## src/rtl/uart_tx_port.sv

```systemverilog
// uart_tx_port: Z80 I/O-mapped 8N1 serial transmitter.
// CPU OUT writes are buffered in a small FIFO and serialised on tx.
// An IN from the status register returns {5'b0, overflow, full, busy}.
//
// state | meaning
// IDLE  | line high; pops the FIFO head as soon as one is present
// START | start bit, tx=0 for DIVISOR cycles
// DATA  | eight data bits, LSB first, DIVISOR cycles each
// STOP  | stop bit, tx=1 for DIVISOR cycles
module uart_tx_port #(
   parameter int DIVISOR    = 434,
   parameter int FIFO_DEPTH = 8
) (
   input  logic       masterclk,
   input  logic       reset_n,
   input  logic       ena,
   input  logic       iowr,
   input  logic       iord,
   input  logic       addr0,
   input  logic [7:0] din,
   output logic [7:0] dout,
   output logic       tx,
   output logic       irq_n
);

   localparam int BW = $clog2(DIVISOR);
   localparam int PW = $clog2(FIFO_DEPTH);
   localparam int CW = PW + 1;

   typedef enum logic [1:0] {
      ST_IDLE,
      ST_START,
      ST_DATA,
      ST_STOP
   } state_t;

   state_t        state, state_nx;
   logic [BW-1:0] bcnt, bcnt_nx;
   logic [2:0]    bidx, bidx_nx;
   logic [7:0]    shreg, shreg_nx;
   logic          tx_nx;
   logic          pop;

   logic [7:0]    mem [FIFO_DEPTH];
   logic [PW-1:0] wr_ptr, rd_ptr;
   logic [CW-1:0] count;

   logic          wr_q, rd_q;
   logic          overflow, ovf_hold;
   logic          wr_ev, rd_ev, push;
   logic          empty, full, busy;

   assign wr_ev = ena & iowr & ~wr_q;
   assign rd_ev = ena & iord & ~rd_q;
   assign empty = (count == '0);
   assign full  = (count == CW'(FIFO_DEPTH));
   assign busy  = (state != ST_IDLE) | ~empty;
   // A full FIFO still accepts a byte when the head leaves on the same edge.
   assign push  = wr_ev & ~addr0 & (~full | pop);

   // FIFO storage; contents are don't-care once count says empty.
   always_ff @(posedge masterclk) begin
      if (push) mem[wr_ptr] <= din;
   end

   // FIFO pointers and occupancy; a simultaneous push and pop leave count unchanged.
   always_ff @(posedge masterclk) begin
      if (!reset_n) begin
         wr_ptr <= '0;
         rd_ptr <= '0;
         count  <= '0;
      end else begin
         if (push) wr_ptr <= wr_ptr + 1'b1;
         if (pop)  rd_ptr <= rd_ptr + 1'b1;
         if (push & ~pop)      count <= count + 1'b1;
         else if (pop & ~push) count <= count - 1'b1;
      end
   end

   // Bus side: strobe edge detect, registered readback, sticky overflow, interrupt.
   // ovf_hold keeps the pre-clear overflow visible for the rest of the read strobe.
   always_ff @(posedge masterclk) begin
      if (!reset_n) begin
         wr_q     <= 1'b0;
         rd_q     <= 1'b0;
         dout     <= 8'h00;
         overflow <= 1'b0;
         ovf_hold <= 1'b0;
         irq_n    <= 1'b0;
      end else begin
         wr_q <= ena & iowr;
         rd_q <= ena & iord;
         if (ena & iord & addr0)
            dout <= {5'b0, (rd_q ? ovf_hold : overflow), full, busy};
         else
            dout <= 8'h00;
         if (rd_ev) ovf_hold <= overflow;
         if (wr_ev & ~addr0 & full & ~pop) overflow <= 1'b1;
         else if (rd_ev & addr0)           overflow <= 1'b0;
         irq_n <= ~(empty & (state == ST_IDLE));
      end
   end

   // Transmit FSM state register; tx is registered from the next-state decode.
   always_ff @(posedge masterclk) begin
      if (!reset_n) begin
         state <= ST_IDLE;
         bcnt  <= '0;
         bidx  <= '0;
         shreg <= '0;
         tx    <= 1'b1;
      end else begin
         state <= state_nx;
         bcnt  <= bcnt_nx;
         bidx  <= bidx_nx;
         shreg <= shreg_nx;
         tx    <= tx_nx;
      end
   end

   // Transmit FSM next-state, baud timing, FIFO pop and line level.
   always_comb begin
      state_nx = state;
      bcnt_nx  = bcnt;
      bidx_nx  = bidx;
      shreg_nx = shreg;
      pop      = 1'b0;
      tx_nx    = 1'b1;
      case (state)
         ST_IDLE: begin
            if (!empty) begin
               pop      = 1'b1;
               shreg_nx = mem[rd_ptr];
               bcnt_nx  = BW'(DIVISOR - 1);
               state_nx = ST_START;
            end
         end
         ST_START: begin
            if (bcnt == '0) begin
               bcnt_nx  = BW'(DIVISOR - 1);
               bidx_nx  = 3'd0;
               state_nx = ST_DATA;
            end else begin
               bcnt_nx = bcnt - 1'b1;
            end
         end
         ST_DATA: begin
            if (bcnt == '0) begin
               bcnt_nx = BW'(DIVISOR - 1);
               if (bidx == 3'd7) state_nx = ST_STOP;
               else              bidx_nx  = bidx + 3'd1;
            end else begin
               bcnt_nx = bcnt - 1'b1;
            end
         end
         ST_STOP: begin
            if (bcnt == '0) state_nx = ST_IDLE;
            else            bcnt_nx  = bcnt - 1'b1;
         end
         default: state_nx = ST_IDLE;
      endcase
      case (state_nx)
         ST_START: tx_nx = 1'b0;
         ST_DATA:  tx_nx = shreg_nx[bidx_nx];
         default:  tx_nx = 1'b1;
      endcase
   end

endmodule
```

## config.mk

```make
export PLATFORM = ihp-sg13g2
export DESIGN_NAME = uart_tx_port
export DESIGN_NICKNAME = d
export VERILOG_FILES = /design/src/rtl/uart_tx_port.sv
export SDC_FILE = /design/constraint.sdc
export NUM_CORES = 1
export LEC_CHECK = 0
export ABC_AREA = 1
export BUFFER_PORTS_ARGS = -buffer_cell sg13g2_buf_2
export CORE_MARGIN = 17
export CORE_UTILIZATION = 55
export CTS_CLUSTER_SIZE = 4
export DETAILED_ROUTE_END_ITERATION = 16
export GPL_TIMING_DRIVEN = 0
export PLACE_DENSITY = 0.77
export SYNTH_ARGS = -nofsm -noshare
export SYNTH_HDL_FRONTEND = slang
export SYNTH_SLANG_ARGS = --single-unit
```

## constraint.sdc

```tcl
create_clock -name masterclk -period 2.1 [get_ports masterclk]
set_clock_uncertainty 0.1 [all_clocks]
set_input_delay 0 -clock masterclk [delete_from_list [all_inputs] [get_ports masterclk]]
set_output_delay 0 -clock masterclk [all_outputs]
set_load 0.03 [all_outputs]
```

==> results of run 1 <==
## flip-flops by register name, summed over array words and instances, names as in the netlist, named ones only
register / flops
ovf_hold: 1
bidx: 3
wr_ptr: 3
rd_q: 1
state: 2
shreg: 8
rd_ptr: 3
dout: 3
wr_q: 1
overflow: 1
mem: 64
tx: 1
irq_n: 1
bcnt: 9
count: 4
## metal layers
| layer | up-vias | wire length, um |
|---|---|---|
| Metal1 | 2378 | - |
| Metal4 | 0 | 660 |
| Metal5 | - | 0 |
| Metal2 | 1984 | 8940 |
| Metal3 | 92 | 7930 |
## how the worst max path moves through the flow
stage | cells after the start | slack, ns | end
final | 13 | 0.26 | tx$_SDFF_PN1_
after global routing | 14 | 0.04 | tx$_SDFF_PN1_
after CTS | 13 | 0.13 | tx$_SDFF_PN1_
after detailed placement | 13 | 0.14 | tx$_SDFF_PN1_
after global placement | 12 | 0.31 | tx$_SDFF_PN1_
after floorplan | 13 | 0.73 | tx$_SDFF_PN1_
## power breakdown
group	switching (mW)	internal (mW)
combinational	0.854	0.457
sequential	0.108	3.22
clock	0.479	0.582
total	1.44	4.26
## worst max-delay path, cell delays in order (launching register included)
cell      delay (ns)
dfrbpq_1        0.19
buf_2           0.12
inv_1           0.15
buf_1           0.17
buf_2           0.17
and3_1          0.12
nor3_1          0.13
nor2_1          0.09
nor2b_1         0.13
nand3_1         0.11
nand3_1         0.06
nand3_1         0.07
nand3_1         0.06
nand2_1         0.06
## area by class of cell
cell class	count	share of cell area
buffer	35	0.0264
multi-input combinational	424	0.323
timing repair buffer	54	0.0492
clock buffer	17	0.0343
inverter	61	0.0299
sequential	108	0.463
clock inverter	4	0.00191
tie	113	0.0718
## placed cells by master (no fill, tap or decap)
master         synthesis  layout
dlygate4sd3_1          0      15
nor3_1                17      16
or2_1                  1       1
nand2_1               95      95
nand3b_1               1       1
buf_4                  3       4
o21ai_1               74      74
a221oi_1               1       1
a22oi_1                1       1
nand2b_1              40      40
and2_1                 4       4
buf_8                  1      17
dfrbpq_1             108     108
nand3_1               50      50
nand4_1                4       4
nor2_2                 6       6
tiehi                  1     108
inv_1                 56      60
xnor2_1                4       4
inv_2                  5       5
nor3_2                 1       2
nand2_2               10      10
buf_1                 26      46
and3_1                 2       2
a21o_1                 3       3
a21oi_1               44      44
tielo                  1       5
nor2b_2                1       1
nor2b_1                9       9
nor4_2                 1       1
buf_2                  5      24
nor2_1                55      55
## cells by family after synthesis
logic type	Yosys count	synth area share
and+or+nand+nor	297	0.259
AOI/OAI and AO/OA	123	0.118
DFF	108	0.549
buffers and inverters	96	0.0667
xor gates and xnor gates	4	0.00603
other	2	0.00151
## timing repair
action | CTS | global route
resized for setup | 0 | 3
hold buffers | 15 | 0
hold endpoints to repair | 82 | 0
endpoints found under the setup margin | 0 | 1
setup buffers | 0 | 0
## through the flow
stage | hold slack (ns) | area (um2) | utilization | std cells
floorplan | 0.00339 | 10400 | - | 741
global placement | 0.0791 | 10600 | 0.624 | 758
detailed placement | 0.0869 | 10800 | 0.634 | 780
CTS | 0.139 | 11400 | 0.673 | 816
global route | 0.153 | 11400 | 0.673 | 816
finish | 0.166 | 11400 | 0.673 | 816
==> results_dict.tcl, run 1 <==
set metrics [dict create \
    outcome "finished, violations left" \
    violations "max-fanout violations" \
    portBuffers 17 \
    overflow 0 \
    n_antenna_cell 0 \
    num_vias 4454 \
    grt_pass1_wl_mm 28.5 \
    period_share 0.876 \
    dp.final_hpwl_mm 13.5 \
    fin_nets 828 \
    num-fill-cells 865 \
    drv_slew 0 \
    grtUsageTotal 0.0895 \
    cts-root-buf "buf_4" \
    pre_cts_slack_ns 0.138 \
    synth_commonest_cells "dfrbpq_1 (108), nand2_1 (95), o21ai_1 (74), inv_1 (56), nor2_1 (55)" \
    whs_endpoint "dout[1]$_SDFF_PN0_" \
    num_rows 34 \
    die_y_um 166 \
    synth.avg_cell_area_um2 15.3 \
    p_total_mw 5.70 \
    max_cap_viol_count 0 \
    rrSetupSlack_ns 0.26 \
    cp.required_ns 2.22 \
    post_drt_wl_per_cell_um 21.5 \
    grt_pass1_vias 4593 \
    drtAntennaViolNets 0 \
    p_leak_nw 397 \
    tightest_slew_ns 0.253 \
    routed_via_density 5.46 \
    clk_pin_slew_ns 0.04 \
    arrival_ns 1.96 \
    worst_setup_path_end_kind "flop" \
    grt_max_degree 17 \
    use_metal2 0.216 \
    cts_max_path_buffers 2 \
    pwr_density_cell_nw_per_um2 499 \
    syn_to_final_growth_pct 18.6 \
    relSlewSlack 0.899 \
    cts_tree "built" \
    drc 0 \
    core_um2 17000 \
    grtUsagemetal3 0.147 \
    finalHoldViolCount 0 \
    setup_viol 0 \
    synth_area_um2 9630 \
    synth-seq-cells 108 \
    critical_path_class "flop to flop" \
    hold_depth 4 \
    grtUsagemetal4 0.00296 \
    die_w_um 166 \
    reg2regPathDepth 13 \
    cts.sinks 108 \
    layout-drive-gt1-share 0.0858 \
    antenna_found_initial 0 \
    min_from "addr0" \
    yosysSeqAreaShare 0.549 \
    cp-start-kind "flop" \
    synth.area.top_cells "dfrbpq_1 (55%), nand2_1 (7.2%), o21ai_1 (7.0%)" \
    path_max_fanout 8 \
    synth_top_area_frac 0.549 \
    cts_inserted_buffers 17 \
    num_tap_cells 0 \
    fin_tns_setup_ns 0 \
    synthFlopType "dfrbpq_1" \
    drt_wl_total_mm 17.5 \
    multi_input_area_um2 3690 \
    synth_cell_types 31 \
    fmax_mhz 543 \
    drv_fanout 1 \
    die_area_um2 27700 \
    synth_cells 630 \
    dr.pass1.iters 4 \
    synth_most_common_cell "dfrbpq_1" \
    peakVddDrop_uv 7510 \
    grt-busiest-layer "Metal2" \
    synth_top_area_cell "dfrbpq_1" \
    register_area_um2 5290 \
    clk_latency_ns 0.35 \
    setup_ws_ns 0.260 \
    hp-class "input pin to flop" \
    num_io_pins 24 \
    synth_warnings 1 \
    rsz0062_at_grt "false" \
    layout_min_cycle_time_ns 1.84 \
    initial_core_util 0.568 \
    drtIter0Drc 286 \
    place.gp.congestion 0.480 \
    cts_max_level 4 \
    r2r_end "tx$_SDFF_PN1_" \
]
Note: power is estimated with default switching activity, not from simulation.
==> run 2: changes to the inputs <==
--- a/config.mk
+++ b/config.mk
@@ -8,11 +8,12 @@
 export ABC_AREA = 1
 export BUFFER_PORTS_ARGS = -buffer_cell sg13g2_buf_2
 export CORE_MARGIN = 17
-export CORE_UTILIZATION = 55
+export CORE_UTILIZATION = 62
 export CTS_CLUSTER_SIZE = 4
 export DETAILED_ROUTE_END_ITERATION = 16
+export GPL_ROUTABILITY_DRIVEN = 0
 export GPL_TIMING_DRIVEN = 0
-export PLACE_DENSITY = 0.77
+export PLACE_DENSITY = 0.86
 export SYNTH_ARGS = -nofsm -noshare
 export SYNTH_HDL_FRONTEND = slang
 export SYNTH_SLANG_ARGS = --single-unit
==> results_dict.tcl, run 2 (synthesis gave the netlist of run 1 again) <==
set metrics [dict create \
    outcome "finished, violations left" \
    violations "max-fanout violations" \
    num_tap_cells 0 \
    cts_max_level 4 \
    reg.largest.list "mem x64, bcnt x9, shreg x8" \
    final_cell_mix "dfrbpq_1 (108), tiehi (108), nand2_1 (95), o21ai_1 (74), inv_1 (60)" \
    clk_pin_slew_ns 0.04 \
    layout-drive-gt1-share 0.0870 \
    die_y_um 159 \
    largest_register "mem" \
    cts_tree "built" \
    fin_nets 828 \
    cts_max_path_buffers 2 \
    cpPeakStageDelay_ns 0.20 \
    routed_via_density 5.75 \
    layout_min_cycle_time_ns 1.90 \
    drt_wl_total_mm 18.4 \
    critPathCapture "tx$_SDFF_PN1_" \
    max_cap_viol_count 0 \
    largest_reg_flops 64 \
    pwr_density_cell_nw_per_um2 503 \
    portBuffers 17 \
    grt_pass1_vias 4523 \
    peakVddDrop_uv 8570 \
    whs_ns 0.184 \
    initial_core_util 0.641 \
    finalHoldViolCount 0 \
    grt_pass1_wl_mm 29.8 \
    overflow 0 \
    use_metal2 0.264 \
    grtUsagemetal3 0.155 \
    fin_tns_setup_ns 0 \
    setup_ws_ns 0.200 \
    setup_viol 0 \
    critical_path_class "flop to flop" \
    core_um2 15000 \
    reg2regPathDepth 14 \
    drc 0 \
    grtUsagemetal4 0.00143 \
    arrival_ns 2.02 \
    fin_cells 816 \
    dr.pass1.iters 5 \
    critPathMostFrequentCell "nand3_1" \
    cts-root-buf "buf_4" \
    p_leak_nw 287 \
    post_drt_wl_per_cell_um 22.6 \
    cts.sinks 108 \
    drtIter0Drc 409 \
    dp.final_hpwl_mm 13.7 \
    rrSetupSlack_ns 0.20 \
    relSlewSlack 0.906 \
    worst_setup_path_end_kind "flop" \
    rsz0062_at_grt "false" \
    drv_slew 0 \
    num_io_pins 24 \
    grt_max_degree 17 \
    period_share 0.905 \
    cp-start-kind "flop" \
    r2r_end "tx$_SDFF_PN1_" \
    syn_to_final_growth_pct 18.6 \
    num_vias 4694 \
    cts_inserted_buffers 17 \
    pre_cts_slack_ns 0.204 \
    fmax_mhz 526 \
    cp.required_ns 2.22 \
    hp-class "flop to flop" \
    die_w_um 159 \
    grtUsageTotal 0.102 \
    die_area_um2 25200 \
    antenna_found_initial 0 \
    final_util 0.760 \
    tightest_slew_ns 0.237 \
    n_antenna_cell 0 \
    fin_area_um2 11400 \
    drtAntennaViolNets 0 \
    crit_chain "buf_2, inv_1, buf_1, buf_2, nand3_1, nand3_1, nand2_1, nor2_1, nor2b_1, nand3_1, nand3_1, nand3_1, nand3_1, nand2_1" \
    path_max_fanout 8 \
    placedCellCount 780 \
    critPathSlowestCell "buf_2" \
    p_total_mw 5.74 \
    post_dp_cell_area_um2 10800 \
    num_rows 32 \
    num-fill-cells 662 \
    grt-busiest-layer "Metal2" \
    drv_fanout 1 \
    clk_latency_ns 0.34 \
]
==> run 2: per-layer routing <==
metal	vias up	wire, um
Metal1	2384	-
Metal2	2111	9400
Metal3	199	7890
Metal5	-	0
Metal4	0	1150
==> run 2: critical path: cells and delay by family, from the launching register on <==
kind	cells	cell delay (ns)
AND/OR/NAND/NOR	10	0.82
flip-flops	1	0.19
buffers and inverters	4	0.67
==> run 2: layout make-up <==
cell class | count | area [um2] | area share
clock buffers | 17 | 392 | 0.0343
plain buffers | 35 | 301 | 0.0264
clock inverters | 4 | 21.8 | 0.00191
flip-flops and latches | 108 | 5290 | 0.463
inverters | 61 | 341 | 0.0299
tie cells | 113 | 820 | 0.0718
multi-input cells | 424 | 3690 | 0.323
repair buffers | 54 | 564 | 0.0494
==> run 2: how the worst min path moves through the flow <==
stage,start,end,cells past startpoint
floorplan,iord,rd_q$_SDFF_PN0_,2
global placement,iord,rd_q$_SDFF_PN0_,3
detailed placement,iord,rd_q$_SDFF_PN0_,3
CTS,addr0,dout[2]$_SDFF_PN0_,4
global route,addr0,dout[2]$_SDFF_PN0_,4
finish,rd_ptr[2]$_SDFFE_PN0P_,rd_ptr[2]$_SDFFE_PN0P_,1
==> run 2: timing repair <==
action                                 CTS  global route
hold buffers                            15             0
setup buffers                            0             0
resized for setup                        0             4
endpoints found under the hold margin   82             0
setup endpoints to repair                0             1
==> run 2: where the power goes <==
| part | total, mW | internal (mW) | switching (mW) |
|---|---|---|---|
| Clock | 1.07 | 0.581 | 0.488 |
| Combinational | 1.33 | 0.457 | 0.873 |
| Sequential | 3.34 | 3.22 | 0.117 |
| Total | 5.74 | 4.26 | 1.48 |
==> run 3: changes to the inputs <==
--- a/config.mk
+++ b/config.mk
@@ -7,13 +7,16 @@
 export LEC_CHECK = 0
 export ABC_AREA = 1
 export BUFFER_PORTS_ARGS = -buffer_cell sg13g2_buf_2
+export CAP_MARGIN = 0
+export CELL_PAD_IN_SITES_DETAIL_PLACEMENT = 2
+export CELL_PAD_IN_SITES_GLOBAL_PLACEMENT = 2
 export CORE_MARGIN = 17
-export CORE_UTILIZATION = 62
-export CTS_CLUSTER_SIZE = 4
+export CORE_UTILIZATION = 44
+export CTS_CLUSTER_SIZE = 8
 export DETAILED_ROUTE_END_ITERATION = 16
 export GPL_ROUTABILITY_DRIVEN = 0
 export GPL_TIMING_DRIVEN = 0
-export PLACE_DENSITY = 0.86
+export PLACE_DENSITY = 0.9
 export SYNTH_ARGS = -nofsm -noshare
 export SYNTH_HDL_FRONTEND = slang
 export SYNTH_SLANG_ARGS = --single-unit
==> results_dict.tcl, run 3 (synthesis gave the netlist of run 1 again) <==
set metrics [dict create \
    reg.largest.list "mem x64, bcnt x9, shreg x8" \
    initial_core_util 0.455 \
    postCtsSetupRepairBufs 0 \
    pre_cts_slack_ns 0.0240 \
    grt_pass1_wl_mm 36.7 \
    drt_wl_total_mm 23.5 \
    placedCellCount 780 \
    num_tap_cells 0 \
    drtAntennaViolNets 0 \
    cts_tree "built" \
    hp-class "flop to flop" \
    relSlewSlack 0.896 \
    routed_via_density 5.58 \
    max_cap_viol_count 0 \
    die_w_um 182 \
    die_y_um 182 \
    critPathMostFrequentCell "inv_1" \
    drc 0 \
    largest_register "mem" \
    dp.final_hpwl_mm 17.0 \
    grt_pass1_vias 5085 \
    pwr_density_cell_nw_per_um2 552 \
    cts_max_level 4 \
    cp-start-kind "flop" \
    path_max_fanout 8 \
    rsz0062_at_grt "false" \
    layout_min_cycle_time_ns 1.90 \
    cpPeakStageDelay_ns 0.19 \
    crit_chain "inv_1, nand2_2, nand4_1, and2_1, buf_4, inv_1, nor2_2, nand2_1, inv_1, nand2_2, buf_4, buf_1, o21ai_1" \
    arrival_ns 1.96 \
    setup_ws_ns 0.202 \
    num_rows 38 \
    worst_setup_path_end_kind "flop" \
    cts-root-buf "buf_8" \
    drtIter0Drc 242 \
    cts.sinks 108 \
    cp.required_ns 2.16 \
    dr.pass1.iters 4 \
    whs_ns 0.188 \
    clk_pin_slew_ns 0.03 \
    fmax_mhz 527 \
    clk_latency_ns 0.30 \
    antenna_found_initial 0 \
    n_antenna_cell 0 \
    setup_viol 0 \
    outcome "finished, violations left" \
    tightest_slew_ns 0.261 \
    critPathSlowestCell "dfrbpq_1" \
    wl_metal2_mm 13.3 \
    p_leak_nw 628 \
    largest_reg_flops 64 \
    cts_max_path_buffers 2 \
    finalHoldViolCount 0 \
    drv_slew 0 \
    fin_cells 816 \
    cts_inserted_buffers 17 \
    period_share 0.904 \
    violations "max-fanout violations" \
    core_um2 21200 \
    num-fill-cells 1330 \
    p_total_mw 6.51 \
    critical_path_class "flop to flop" \
    drv_fanout 1 \
    post_drt_wl_per_cell_um 28.8 \
    portBuffers 17 \
    syn_to_final_growth_pct 22.4 \
    fin_nets 828 \
    num_vias 4557 \
    die_area_um2 33100 \
    peakVddDrop_uv 24500 \
    fin_tns_setup_ns 0 \
    grt_max_degree 17 \
    metal4WireLength_um 434 \
    layout-drive-gt1-share 0.0944 \
    overflow 0 \
    final_cell_mix "dfrbpq_1 (108), tiehi (108), nand2_1 (95), o21ai_1 (74), inv_1 (59)" \
    grtUsageTotal 0.0991 \
    num_io_pins 24 \
    metal3_length_mm 9.75 \
]
==> run 3: metrics by stage <==
stage / area (um2) / utilization
4_1_cts: 11800 / 0.556
5_1_grt: 11800 / 0.557
6_report: 11800 / 0.557
3_3_place_gp: 10600 / 0.500
3_5_place_dp: 10800 / 0.508
2_1_floorplan: 10400 / -
==> run 3: repair_timing <==
item,in CTS,in global routing
hold endpoints to repair,76,0
resized for setup,0,10
hold buffers,15,0
endpoints found under the setup margin,0,3
==> run 3: layout make-up <==
cell class	instances	area [um2]	area share
tie cells	113	820	0.0695
repair buffers	54	573	0.0486
clock buffers	17	749	0.0635
plain buffers	35	301	0.0255
multi-input cells	424	3690	0.313
flip-flops and latches	108	5290	0.449
clock inverters	4	21.8	0.00185
inverters	61	343	0.0291
==> run 3: worst paths after layout <==
path	from	to	slack, ns	cells past startpoint
hold / removal	mem[4][3]$_DFFE_PP_	mem[4][3]$_DFFE_PP_	0.19	2
setup / recovery	state[1]$_SDFF_PN0_	mem[3][1]$_DFFE_PP_	0.20	13
hold reg to reg	mem[4][3]$_DFFE_PP_	mem[4][3]$_DFFE_PP_	0.19	2
setup reg to reg	state[1]$_SDFF_PN0_	mem[3][1]$_DFFE_PP_	0.20	13
==> run 3: routing by layer <==
layer / GRT usage / share of wire / vias to the layer above
Metal4: 0.00108 / 0.018 / 0
Metal2: 0.260 / 0.57 / 2118
Metal3: 0.149 / 0.42 / 58
Metal5: 0 / 0 / -
Metal1: - / - / 2381
==> run 3: power breakdown <==
part           internal, mW  total, mW  switching (mW)
logic                 0.459       1.42           0.960
clock network          1.15       1.74           0.596
registers              3.23       3.35           0.119
==> run 3: critical path: cells and delay by family, from the launching register on <==
| family | cells | cell delay, ns |
|---|---|---|
| AO/OA/AOI/OAI | 1 | 0.14 |
| buffers and inverters | 6 | 0.64 |
| flip-flops | 1 | 0.19 |
| AND/OR/NAND/NOR | 6 | 0.70 |
